<file path="config.mk">
export PLATFORM = ihp-sg13g2
export DESIGN_NAME = sumador_serial
export DESIGN_NICKNAME = d
export VERILOG_FILES = /design/src/rtl/sumador_pkg.sv /design/src/rtl/full_adder_bit.sv /design/src/rtl/sumador_serial.sv
export SDC_FILE = /design/constraint.sdc
export NUM_CORES = 1
export LEC_CHECK = 0
export BUFFER_PORTS_ARGS = -buffer_cell sg13g2_buf_1
export CAP_MARGIN = 20
export CORE_UTILIZATION = 25
export CTS_CLUSTER_SIZE = 4
export DETAILED_ROUTE_END_ITERATION = 10
export GPL_TIMING_DRIVEN = 1
export SLEW_MARGIN = 25
export SYNTH_ARGS = -nofsm -noshare
export SYNTH_HDL_FRONTEND = slang
export SYNTH_SLANG_ARGS = --single-unit
</file>
<file path="constraint.sdc">
create_clock -name clk -period 1.1 [get_ports clk]
set_input_delay 0.11 -clock clk [delete_from_list [all_inputs] [get_ports clk]]
set_output_delay 0.11 -clock clk [all_outputs]
set_load 0.03 [all_outputs]
</file>
<file path="src/rtl/sumador_pkg.sv">
`default_nettype none
// ============================================================================
// Module  : sumador_pkg
// Brief   : Shared types and constants for the bit-serial adder/subtractor.
// Revision: 1.0 - initial release
// ============================================================================
package sumador_pkg;

    localparam int DEFAULT_WIDTH = 8;

    localparam logic OP_ADD = 1'b0;
    localparam logic OP_SUB = 1'b1;

    typedef enum logic [1:0] {
        IDLE  = 2'd0,
        SHIFT = 2'd1,
        DONE  = 2'd2
    } state_t;

endpackage
`default_nettype wire

</file>
<file path="src/rtl/full_adder_bit.sv">
`default_nettype none
// ============================================================================
// Module  : full_adder_bit
// Brief   : Single combinational full-adder cell shared by every bit position.
// Revision: 1.0 - initial release
// ============================================================================
module full_adder_bit (
    input  logic a,
    input  logic b,
    input  logic cin,
    output logic s,
    output logic cout
);

    assign s    = a ^ b ^ cin;
    assign cout = (a & b) | (a & cin) | (b & cin);

endmodule
`default_nettype wire

</file>
<file path="src/rtl/sumador_serial.sv">
`default_nettype none
// ============================================================================
// Module  : sumador_serial
// Brief   : Bit-serial adder/subtractor, LSB first, one full-adder cell.
// Revision: 1.0 - initial release
// ============================================================================
module sumador_serial
    import sumador_pkg::*;
#(
    parameter int WIDTH = DEFAULT_WIDTH
) (
    input  logic             clk,
    input  logic             rst,
    input  logic             in_valid,
    output logic             in_ready,
    input  logic [WIDTH-1:0] a,
    input  logic [WIDTH-1:0] b,
    input  logic             sub,
    input  logic             acc,
    output logic             out_valid,
    input  logic             out_ready,
    output logic [WIDTH-1:0] sum,
    output logic             cout,
    output logic             ovf
);

    localparam int               CNT_W    = $clog2(WIDTH) + 1;
    localparam logic [CNT_W-1:0] LAST_BIT = CNT_W'(WIDTH - 1);
    localparam logic [CNT_W-1:0] CNT_ONE  = CNT_W'(1);

    state_t             r_state;
    state_t             w_state_nxt;
    logic [WIDTH-1:0]   r_a;
    logic [WIDTH-1:0]   r_b;
    logic [WIDTH-1:0]   r_sum;
    logic [CNT_W-1:0]   r_cnt;
    logic               r_carry;
    logic               r_cout;
    logic               r_ovf;
    logic               r_out_valid;
    logic               w_accept;
    logic               w_last;
    logic               w_fa_s;
    logic               w_fa_cout;
    logic [WIDTH-1:0]   w_a_shifted;

    assign w_accept    = in_valid && (r_state == IDLE);
    assign w_last      = (r_cnt == LAST_BIT);
    // Result bits enter at the top of A as its operand bits leave at the bottom.
    assign w_a_shifted = {w_fa_s, r_a[WIDTH-1:1]};

    full_adder_bit u_fa (
        .a    (r_a[0]),
        .b    (r_b[0]),
        .cin  (r_carry),
        .s    (w_fa_s),
        .cout (w_fa_cout)
    );

    always_ff @(posedge clk) begin
        if (rst) begin
            r_state <= IDLE;
        end else begin
            r_state <= w_state_nxt;
        end
    end

    always_comb begin
        w_state_nxt = r_state;
        case (r_state)
            IDLE:    if (w_accept)  w_state_nxt = SHIFT;
            SHIFT:   if (w_last)    w_state_nxt = DONE;
            DONE:    if (out_ready) w_state_nxt = IDLE;
            default: w_state_nxt = IDLE;
        endcase
    end

    always_ff @(posedge clk) begin
        if (rst) begin
            r_a         <= '0;
            r_b         <= '0;
            r_sum       <= '0;
            r_cnt       <= '0;
            r_carry     <= 1'b0;
            r_cout      <= 1'b0;
            r_ovf       <= 1'b0;
            r_out_valid <= 1'b0;
        end else begin
            r_out_valid <= (w_state_nxt == DONE);
            case (r_state)
                IDLE: begin
                    if (w_accept) begin
                        r_a     <= acc ? r_sum : a;
                        r_b     <= (sub == OP_SUB) ? ~b : b;
                        r_carry <= (sub == OP_SUB);
                        r_cnt   <= '0;
                    end
                end
                SHIFT: begin
                    r_a     <= w_a_shifted;
                    r_b     <= {1'b0, r_b[WIDTH-1:1]};
                    r_carry <= w_fa_cout;
                    if (w_last) begin
                        // r_carry here is the carry into the MSB.
                        r_sum  <= w_a_shifted;
                        r_cout <= w_fa_cout;
                        r_ovf  <= r_carry ^ w_fa_cout;
                    end else begin
                        r_cnt <= r_cnt + CNT_ONE;
                    end
                end
                default: ;
            endcase
        end
    end

    assign in_ready  = (r_state == IDLE) && !rst;
    assign out_valid = r_out_valid;
    assign sum       = r_sum;
    assign cout      = r_cout;
    assign ovf       = r_ovf;

endmodule
`default_nettype wire
</file>
[Yosys cells after proc, flatten, opt, wreduce, memory -nomap -nowiden]
Cells that the tools add are included.
Storage, ports and cells
  flip-flop bits (word level): 34
  input port bits: 22
  output and inout bits: 12
Cells by class
  $add $sub $neg: 1
  equality and inequality tests: 6
  multiplexer cells: 15
  bitwise logic cells: 9
  reduce and logical (&&, ||, !) cells: 8
Operators with widths (number)
  $mux 8: 4
  $pmux 8 s2: 2
  $mux 4: 2
  $not 8->8: 1
  $pmux 4 s2: 1
  $mux 2: 3
  $pmux 2 s3: 1
  $add 4x1->4 const B: 1
  $eq 2x2->1 const B: 2
  $eq 4x3->1 const B: 1
  $ne 2x2->1 const B: 2
  $reduce_and 2->1: 2
  $and 1x1->1: 3
  $reduce_and 3->1: 1
  $xor 1x1->1: 3
  $eq 2x1->1 const B: 1
  $logic_and 1x1->1: 2
  $logic_not 2->1: 1
  $or 1x1->1: 2
  $pmux 1 s2: 1
  $reduce_bool 2->1: 1
  $logic_not 1->1: 1
  $mux 1: 1

[Depth between registers and ports, before layout]
Gate-level depths: netlist of run 1.
  depth in word-level cells: 5
  depth in mapped cells: 5

[Cells and area by module]
From an unflattened synthesis of run 1, not the netlist that was laid out.
Second synthesis, totals
  cells, all modules: 194
  area total of the unflattened synthesis: 3263.7 um2
By module, submodules not included
  sumador_serial: times used 1, cells an instance 189, area each 3211.0 um2, sequential area each 1616.6 um2
  full_adder_bit: times used 1, cells an instance 5, area each 52.6 um2, sequential area each 0.0 um2

[Worst setup path after synthesis of run 1]
Ideal clock, no wire load.
  path type: reg2reg
  start point: reg r_cnt[2]
  end point: reg r_sum[4] (netlist: sum[4])
  setup time: 0.122 ns
  arrival time: 0.975 ns
  required time: 0.978 ns
  slack: 0.003 ns
  stages on the path, launching flop included: 6
  path buffers: 1
  clock period less this slack: 1.097 ns
  cell sequence: dfrbpq_1 -> nand3_1 -> nor4_2 -> buf_8 -> mux2_1 -> nor2b_1
Between the ends
  cells in the longest elaborated chain, start to end: 2
Ends and longest elaborated chain
  start, declared: line sumador_serial.sv:36  | logic [CNT_W-1:0] r_cnt;
  start signal, assigned: line sumador_serial.sv:109  | r_cnt <= r_cnt + CNT_ONE;
  $eq 4x3->1: line sumador_serial.sv:48  | assign w_last = (r_cnt == LAST_BIT);
  $reduce_and 2->1 (no line)
  end signal, assigned: line sumador_serial.sv:105  | r_sum <= w_a_shifted;
  end, declared: line sumador_serial.sv:35  | logic [WIDTH-1:0] r_sum;
No other way between the ends.
A chain may end at the register's enable or synchronous reset.

[Worst setup path in the final report of run 1]
  start point: reg r_cnt[2]
  end point: reg r_sum[2] (netlist: sum[2])
Same word-level chain as after synthesis.

==> impl_metrics.json, run 1 <==
{
  "worst_pin_slew_ns": 0.2954,
  "areaGrowthSynthToFinish_pct": 23.63,
  "vias_per_cell": 5.406,
  "crit_buf_inv": 1,
  "die_y_microns": 147.3,
  "ys.flop_type": "dfrbpq_1",
  "finalCritPeriodShare_pct": 94.76,
  "hold_violations": 0,
  "wirelength_microns": 5853,
  "core_area_sq_um": 12260,
  "avgSynthCellArea_sq_um": 17.53,
  "clkSinkCount": 33,
  "yosysUniqueCellTypes": 23,
  "vdd_drop_max_mv": 5.343,
  "drcViolationCount": 0,
  "clock_latency_ns": 0.23,
  "max_freq_mhz": 959.4,
  "routed-wl-metal4_microns": 89,
  "setup_ws_ns": 0.05767,
  "netlist_instances": 180,
  "clock_path_buffers": 2,
  "ys_ff_latch": 33,
  "grt_first_pass_wirelength_microns": 8841,
  "grt_pass1_vias": 1505,
  "die_w_microns": 147.3,
  "synth.top_cell.area_share_pct": 51.25,
  "cp_max_fo": 8,
  "start_util_pct": 25.74,
  "hold_path.class": "input pin to flip-flop",
  "gp_congestion": 0.5089,
  "drt_iter0_markers": 37,
  "cp_top_family": "simple AND/OR/NAND/NOR gates",
  "dp_hpwl_microns": 4428,
  "cts_max_level": 3,
  "root_buffer": "buf_4",
  "drive_above_1_share_pct": 8.856,
  "diodes": 0,
  "num_io_pins": 34,
  "cts_buffers": 9,
  "drv_fanout": 0,
  "layout.area.seq_sq_um": 1622,
  "synth_common_cells": "dfrbpq_1, a22oi_1, nand2_1, a21oi_1",
  "drv_cap": 0,
  "crit_slowest_cell": "dfrbpq_2",
  "max_stage_delay_ns": 0.20,
  "path_cells": "nand3_1 > nor4_2 > buf_8 > mux2_2 > nor2b_1",
  "finalSetupViolations": 0,
  "clk_pin_slew_ns": 0.04,
  "final_cells": 271,
  "drtPass1Iterations": 4,
  "dieArea_sq_um": 21710,
  "gr-usage-all-layers_pct": 3.714,
  "cts_tree": "done",
  "synth_area_leader_cell": "dfrbpq_1",
  "yosysMostFrequentCell": "dfrbpq_1",
  "grt_max_degree": 9,
  "min_period_ns": 1.042,
  "ant_nets": 0,
  "relSlewSlack_pct": 88.22,
  "p_leak_nw": 532.1,
  "powerDensity_nw_per_um2": 644.4,
  "yosysSeqAreaShare_pct": 51.25,
  "yosysWarnings": 1,
  "io_buffer_count": 33,
  "fillers": 833,
  "worstPathArrival_ns": 1.16,
  "finalMaxSlewViolations": 0,
  "multi_input_comb_area_sq_um": 1397,
  "finClkSkew_ns": 0.003750,
  "place_worst_setup_slack_ns": 0.07369,
  "worst_ep_required_time_ns": 1.21,
  "dr_wl_metal3_microns": 2805,
  "place_inst": 249,
  "worst_setup_path_start_kind": "flip-flop",
  "antenna_found_initial": 0,
  "rsz0062_at_grt": "true",
  "vias": 1465,
  "n_tap_cell": 0,
  "overflow": 0,
  "synth_top_cells_by_area": "dfrbpq_1, mux2_1, a22oi_1, a21oi_1, xor2_1",
  "netlist_area_sq_um": 3155,
  "metal2Wirelength_microns": 2959,
  "end_kind": "flip-flop",
  "num_rows": 29,
  "path_class": "flip-flop to flip-flop",
  "wl_per_cell_microns": 21.60,
  "status": "completed",
  "fin_nets": 288,
  "dpl_cell_area_sq_um": 3663,
  "design_area_sq_um": 3901
}
-- layout by cell type, fill, tap and decap left out, types with 8 or more instances in the layout --
master	count
buf_4	9
mux2_1	11
nor3_1	9
o21ai_1	12
a22oi_1	18
tiehi	33
nor2_1	11
inv_1	12
dfrbpq_1	30
nor2b_1	10
nand2_1	14
buf_1	50
a21oi_1	13
xor2_1	8
-- flip-flops by register name (all words and copies together), names as in the netlist --
register and flops:
cout 1, out_valid 1, ovf 1, r_a 8, r_b 8, r_carry 1, r_cnt 4, r_state 1
sum 8
-- cell type report --
type                    instances  share of cell area, %
clock buffers                   9                  3.349
flip-flops and latches         33                  41.58
tie cells                      33                  6.140
clock inverters                 7                 0.9767
repair buffers                 56                  11.44
inverters                       5                 0.6977
multi-input cells             128                  35.81
-- logic make-up (layout without fill, tap and decap cells) --
group | after synthesis | count (layout) | share of synthesized area (%)
compound gates | 43 | 43 | 13.38
xor+xnor | 11 | 11 | 5.061
buf+inv | 18 | 77 | 4.371
flops | 33 | 33 | 51.25
mux | 15 | 15 | 8.858
other cells | 1 | 33 | 0.2301
simple gates | 59 | 59 | 16.85
-- per-layer routing --
layer / vias up / part of all wire (%) / track usage [%]
Metal1: 803 / - / -
Metal2: 641 / 51 / 8.497
Metal3: 21 / 48 / 6.557
Metal4: 0 / 1.5 / 0
Metal5: - / 0 / 0
-- repair_timing --
| action | CTS | global route |
|---|---|---|
| setup buffers | 0 | 6 |
| hold buffers | 0 | 0 |
| setup endpoints to repair | 0 | 12 |
| resized for setup | 0 | 7 |
-- power breakdown --
part	switching, mW	internal (mW)	total, mW
registers	0.0214	1.67	1.70
logic	0.109	0.0793	0.189
clock network	0.311	0.318	0.630
-- worst reg2reg max path: cells and delay by family, from the launching register on --
| family | cells | stage delay, ns |
|---|---|---|
| simple gates | 3 | 0.41 |
| mux | 1 | 0.18 |
| buf+inv | 1 | 0.13 |
| flops | 1 | 0.20 |
-- per-stage QoR --
step                hold slack [ns]  setup TNS (ns)  power, mW  util [%]
floorplan                    0.2452               0      1.835         -
CTS                          0.1235               0      2.521     31.26
finish                       0.1277               0      2.514     31.82
detailed placement           0.2907               0      1.895     29.88
global route                 0.1523        -0.08105      2.603     31.82
global placement             0.2900               0      1.890     29.88
-- worst paths after layout --
| kind | cells past startpoint | to | slack, ns | from |
|---|---|---|---|---|
| setup / recovery | 5 | sum[2]$_SDFFE_PP0P_ | 0.06 | r_cnt[2]$_SDFFE_PP0P_ |
| hold / removal | 4 | r_b[7]$_SDFFE_PP0P_ | 0.13 | b[7] |
| setup reg to reg | 5 | sum[2]$_SDFFE_PP0P_ | 0.06 | r_cnt[2]$_SDFFE_PP0P_ |
| hold reg to reg | 2 | r_cnt[3]$_SDFFE_PP0P_ | 0.30 | r_cnt[3]$_SDFFE_PP0P_ |
Note: power is estimated with default switching activity, not from simulation.
==> inputs of run 2 (changes only) <==
--- a/config.mk
+++ b/config.mk
@@ -11,6 +11,7 @@
 export CTS_CLUSTER_SIZE = 4
 export DETAILED_ROUTE_END_ITERATION = 10
 export GPL_TIMING_DRIVEN = 1
+export REMOVE_ABC_BUFFERS = 1
 export SLEW_MARGIN = 25
 export SYNTH_ARGS = -nofsm -noshare
 export SYNTH_HDL_FRONTEND = slang
==> constraint.sdc (replaced) <==
create_clock -name clk -period 1.15 [get_ports clk]
set_input_delay 0.115 -clock clk [delete_from_list [all_inputs] [get_ports clk]]
set_output_delay 0.115 -clock clk [all_outputs]
set_load 0.03 [all_outputs]
==> impl_metrics.json, run 2 (synthesis results as in run 1) <==
{
  "r2r_slack_ns": 0.07,
  "r2r_cells": 5,
  "root_buffer": "buf_4",
  "areaGrowthSynthToFinish_pct": 23.23,
  "hold_violations": 0,
  "path_class": "flip-flop to flip-flop",
  "antenna_found_initial": 0,
  "holdWs_ns": 0.1284,
  "worstPathArrival_ns": 1.19,
  "grt_max_degree": 9,
  "relSlewSlack_pct": 88.68,
  "start_util_pct": 25.74,
  "min_path_cells": 4,
  "clock_path_buffers": 2,
  "dp_hpwl_microns": 4515,
  "clock_latency_ns": 0.23,
  "final_cell_mix": "buf_1, tiehi, dfrbpq_1",
  "finClkSkew_ns": 0.003539,
  "cts_buffers": 9,
  "vias_per_cell": 5.524,
  "cp_max_fo": 6,
  "die_w_microns": 147.3,
  "core_area_sq_um": 12260,
  "p_leak_nw": 533.0,
  "powerDensity_nw_per_um2": 618.5,
  "num_rows": 29,
  "worst_ep_required_time_ns": 1.26,
  "metal2Wirelength_microns": 3482,
  "finalMaxSlewViolations": 0,
  "drtPass1Iterations": 4,
  "ctsHoldBuffers": 0,
  "n_tap_cell": 0,
  "fillers": 831,
  "drt_iter0_markers": 100,
  "max_freq_mhz": 927.0,
  "min_to": "out_valid$_SDFF_PP0_",
  "crit_slowest_cell": "dfrbpq_2",
  "wl_per_cell_microns": 22.09,
  "rr_startpoint": "r_cnt[0]$_SDFFE_PP0P_",
  "gp_congestion": 0.4736,
  "end_kind": "flip-flop",
  "drv_fanout": 0,
  "rr_endpoint": "sum[1]$_SDFFE_PP0P_",
  "gr-usage-all-layers_pct": 3.969,
  "ant_nets": 0,
  "final_common_cell": "buf_1",
  "vdd_drop_max_mv": 4.348,
  "diodes": 0,
  "cts_max_level": 3,
  "min_period_ns": 1.079,
  "finalSetupTns_ns": 0,
  "finalSetupViolations": 0,
  "clk_pin_slew_ns": 0.04,
  "worst_setup_path_start_kind": "flip-flop",
  "overflow": 0,
  "num_io_pins": 34,
  "fin_nets": 288,
  "worstHoldStart": "out_ready",
  "wirelength_microns": 5987,
  "grt_first_pass_wirelength_microns": 9352,
  "grt_pass1_vias": 1457,
  "drive_above_1_share_pct": 10.33,
  "finalCritPeriodShare_pct": 93.81,
  "hold_path.class": "input pin to flip-flop",
  "status": "completed",
  "die_y_microns": 147.3,
  "cts_tree": "done",
  "vias": 1497,
  "rsz0062_at_grt": "false",
  "clkSinkCount": 33,
  "worst_pin_slew_ns": 0.2838,
  "drv_cap": 0,
  "path_cells": "nand3_1 > nor4_2 > buf_4 > mux2_2 > nor2b_1",
  "routed-wl-metal4_microns": 227,
  "drcViolationCount": 0,
  "dr_wl_metal3_microns": 2277,
  "dieArea_sq_um": 21710,
  "max_stage_delay_ns": 0.21,
  "io_buffer_count": 33
}
run 2: cell count changes in the layout (fill, tap and decap cells not counted):
cell,delta
buf_4,+2
nor2b_1,+1
buf_2,+5
buf_1,-5
buf_8,-2
nor2b_2,-1
run 2: layer usage:
layer,up-vias,share of wire [%],track usage (%)
Metal1,795,-,-
Metal2,656,58,11.26
Metal5,-,0,0
Metal4,0,3.8,0
Metal3,46,38,5.340
run 2: through the flow:
step / instances / util [%] / power [mW] / setup slack, ns / area [sq um]
5_1_grt: 271 / 31.72 / 2.502 / 0.002795 / 3888
3_5_place_dp: 250 / 29.89 / 1.816 / 0.04571 / 3665
4_1_cts: 266 / 31.27 / 2.418 / 0.02417 / 3834
6_report: 271 / 31.72 / 2.405 / 0.07123 / 3888
2_1_floorplan: 199 / - / 1.736 / -0.1122 / 3277
3_3_place_gp: 250 / 29.89 / 1.811 / 0.08864 / 3665
run 2: worst max path at each step:
| stage | startpoint | to | slack [ns] | depth (start not counted) |
|---|---|---|---|---|
| 6_report | r_cnt[0]$_SDFFE_PP0P_ | sum[1]$_SDFFE_PP0P_ | 0.07 | 5 |
| 5_1_grt | r_cnt[0]$_SDFFE_PP0P_ | sum[2]$_SDFFE_PP0P_ | 0.003 | 5 |
| 4_1_cts | r_cnt[2]$_SDFFE_PP0P_ | sum[0]$_SDFFE_PP0P_ | 0.02 | 5 |
| 3_5_place_dp | r_cnt[2]$_SDFFE_PP0P_ | sum[0]$_SDFFE_PP0P_ | 0.05 | 5 |
| 3_3_place_gp | r_cnt[2]$_SDFFE_PP0P_ | sum[0]$_SDFFE_PP0P_ | 0.09 | 5 |
| 2_1_floorplan | r_state[0]$_SDFF_PP0_ | sum[0]$_SDFFE_PP0P_ | -0.11 | 4 |
run 2: layout make-up:
cell class                 count  area (sq um)  area share, %
clock buffer                   9         130.6          3.360
clock inverter                 7         38.10         0.9799
inverter                       5         27.22         0.7000
multi-input combinational    128          1393          35.84
sequential                    33          1622          41.72
tie                           33         239.5          6.160
timing repair buffer          56         437.3          11.25
run 2: critical path, delay by kind of cell (launching register included):
kind	cells	cell delay (ns)
DFF	1	0.21
muxes	1	0.18
and+or+nand+nor	3	0.41
buffers and inverters	1	0.16
run 2: repair_timing:
item / in CTS / in global routing
gates resized for setup: 0 / 8
setup buffers: 0 / 5
setup endpoints to repair: 0 / 7
run 2: power breakdown:
| group | switching (mW) | internal (mW) | total, mW |
|---|---|---|---|
| combinational | 0.105 | 0.0773 | 0.182 |
| sequential | 0.0205 | 1.60 | 1.62 |
| clock | 0.296 | 0.305 | 0.601 |
==> inputs of run 3 (changes only) <==
--- a/config.mk
+++ b/config.mk
@@ -5,11 +5,11 @@
 export SDC_FILE = /design/constraint.sdc
 export NUM_CORES = 1
 export LEC_CHECK = 0
-export BUFFER_PORTS_ARGS = -buffer_cell sg13g2_buf_1
 export CAP_MARGIN = 20
 export CORE_UTILIZATION = 25
 export CTS_CLUSTER_SIZE = 4
 export DETAILED_ROUTE_END_ITERATION = 10
+export DONT_BUFFER_PORTS = 1
 export GPL_TIMING_DRIVEN = 1
 export REMOVE_ABC_BUFFERS = 1
 export SLEW_MARGIN = 25
==> constraint.sdc (replaced) <==
create_clock -name clk -period 1 [get_ports clk]
set_input_delay 0.1 -clock clk [delete_from_list [all_inputs] [get_ports clk]]
set_output_delay 0.1 -clock clk [all_outputs]
set_load 0.03 [all_outputs]
==> impl_metrics.json, run 3 (synthesis results as in run 1) <==
{
  "status": "finished with violations",
  "violations": "hold timing",
  "path_class": "flip-flop to flip-flop",
  "worst_pin_slew_ns": 0.2882,
  "cts_buffers": 9,
  "design_area_sq_um": 3738,
  "drive_above_1_share_pct": 10.83,
  "wirelength_microns": 5920,
  "finalCritPeriodShare_pct": 98.28,
  "clkSinkCount": 33,
  "sw_frac_of_total_pct": 16.54,
  "finalMaxSlewViolations": 0,
  "drt_iter0_markers": 85,
  "grt_max_degree": 36,
  "antenna_found_initial": 0,
  "max_freq_mhz": 1018,
  "internal_power_mw": 2.279,
  "num_io_pins": 34,
  "final_core_util_pct": 30.49,
  "dp_hpwl_microns": 4401,
  "die_y_microns": 147.3,
  "rr_startpoint": "r_cnt[1]$_SDFFE_PP0P_",
  "powerDensity_nw_per_um2": 730.8,
  "power_frac_seq_pct": 68.1,
  "die_w_microns": 147.3,
  "holdWs_ns": -0.06970,
  "drv_fanout": 0,
  "cts_tree": "done",
  "end_kind": "flip-flop",
  "overflow": 0,
  "relSlewSlack_pct": 88.51,
  "num_rows": 29,
  "r2r_cells": 5,
  "dpl_cell_area_sq_um": 3473,
  "finClkSkew_ns": 0.003922,
  "grt_pass1_vias": 1352,
  "power_switching_uw": 451.9,
  "hold_path.class": "input pin to flip-flop",
  "finalSetupViolations": 0,
  "min_to": "sum[1]$_SDFFE_PP0P_",
  "io_buffer_count": 0,
  "hold_violations": 26,
  "wl_per_cell_microns": 24.67,
  "gp_congestion": 0.4746,
  "grt_first_pass_wirelength_microns": 9259,
  "areaGrowthSynthToFinish_pct": 18.46,
  "core_area_sq_um": 12260,
  "start_util_pct": 25.74,
  "clock_latency_ns": 0.23,
  "p_leak_nw": 544.0,
  "vias_per_cell": 5.842,
  "min_period_ns": 0.9828,
  "drtPass1Iterations": 4,
  "vdd_drop_max_mv": 5.760,
  "worst_setup_path_start_kind": "flip-flop",
  "r2r_slack_ns": 0.02,
  "cts_max_level": 3,
  "dieArea_sq_um": 21710,
  "rr_endpoint": "sum[3]$_SDFFE_PP0P_",
  "combPwrFrac_pct": 6.8,
  "vias": 1402,
  "worstPathArrival_ns": 1.10,
  "ant_nets": 0,
  "diodes": 0,
  "drv_cap": 0,
  "rsz0062_at_grt": "true",
  "clock_path_buffers": 2,
  "min_path_cells": 1,
  "n_tap_cell": 0,
  "clk_pin_slew_ns": 0.04,
  "cp_max_fo": 4,
  "drcViolationCount": 0,
  "gr-usage-all-layers_pct": 3.992,
  "worstHoldStart": "rst",
  "fin_nets": 257,
  "final_cell_mix": "dfrbpq_1, tiehi, a22oi_1",
  "worst_ep_required_time_ns": 1.12,
  "p_clk_share_pct": 25.1,
  "root_buffer": "buf_4"
}
run 3: layer usage:
metal | GRT usage, % | routed length [microns] | up-vias
Metal2 | 11.52 | 3263 | 619
Metal4 | 0 | 346 | 0
Metal3 | 5.226 | 2309 | 43
Metal5 | 0 | 0 | -
Metal1 | - | - | 740
run 3: worst max-delay path by stage:
stage | startpoint | to | slack (ns) | depth (start not counted)
after CTS | out_valid$_SDFF_PP0_ | in_ready | 0.005 | 3
final | r_cnt[1]$_SDFFE_PP0P_ | sum[3]$_SDFFE_PP0P_ | 0.02 | 5
after detailed placement | r_cnt[1]$_SDFFE_PP0P_ | sum[3]$_SDFFE_PP0P_ | 0.03 | 5
after global placement | r_cnt[2]$_SDFFE_PP0P_ | sum[3]$_SDFFE_PP0P_ | 0.05 | 5
after global routing | r_cnt[1]$_SDFFE_PP0P_ | sum[3]$_SDFFE_PP0P_ | -0.04 | 5
after floorplan | r_state[0]$_SDFF_PP0_ | sum[0]$_SDFFE_PP0P_ | -0.26 | 4
run 3: critical path, stage by stage (launching register included):
cell	delay, ns
dfrbpq_1	0.18
nand3_1	0.11
nor4_2	0.17
buf_2	0.16
mux2_2	0.18
nor2b_1	0.07
run 3: per-stage QoR:
step / TNS (ns) / std cells / hold slack, ns / power, mW / setup WS (ns)
6_report: 0 / 240 / -0.06970 / 2.731 / 0.01722
4_1_cts: 0 / 235 / -0.05845 / 2.743 / 0.004625
3_3_place_gp: 0 / 219 / 0.1816 / 2.050 / 0.05214
3_5_place_dp: 0 / 219 / 0.1869 / 2.054 / 0.02670
5_1_grt: -0.1642 / 240 / -0.07277 / 2.846 / -0.04179
2_1_floorplan: -6.575 / 199 / 0.1527 / 1.997 / -0.2622
run 3: layout make-up:
| class | count | area (sq um) |
|---|---|---|
| clock buffers | 9 | 130.6 |
| clock inverters | 7 | 38.10 |
| multi-input cells | 128 | 1393 |
| inverters | 5 | 27.22 |
| flip-flops and latches | 33 | 1617 |
| fillers | 833 | 8522 |
| tie cells | 33 | 239.5 |
| repair buffers | 25 | 292.1 |
run 3: power groups by stage:
stage / Sequential [mW] / Combinational, mW / Clock (mW)
after floorplan: 1.88 / 0.117 / 0
after global placement: 1.88 / 0.170 / 0
after detailed placement: 1.88 / 0.174 / 0
after CTS: 1.86 / 0.175 / 0.709
after global routing: 1.86 / 0.207 / 0.777
final: 1.86 / 0.186 / 0.685
run 3: repair_timing:
| action | CTS | global route |
|---|---|---|
| setup buffers | 0 | 5 |
| endpoints found under the hold margin | 26 | 26 |
| setup endpoints to repair | 1 | 16 |
| gates cloned | 0 | 0 |
| pin swaps | 0 | 2 |
| resized for setup | 1 | 8 |
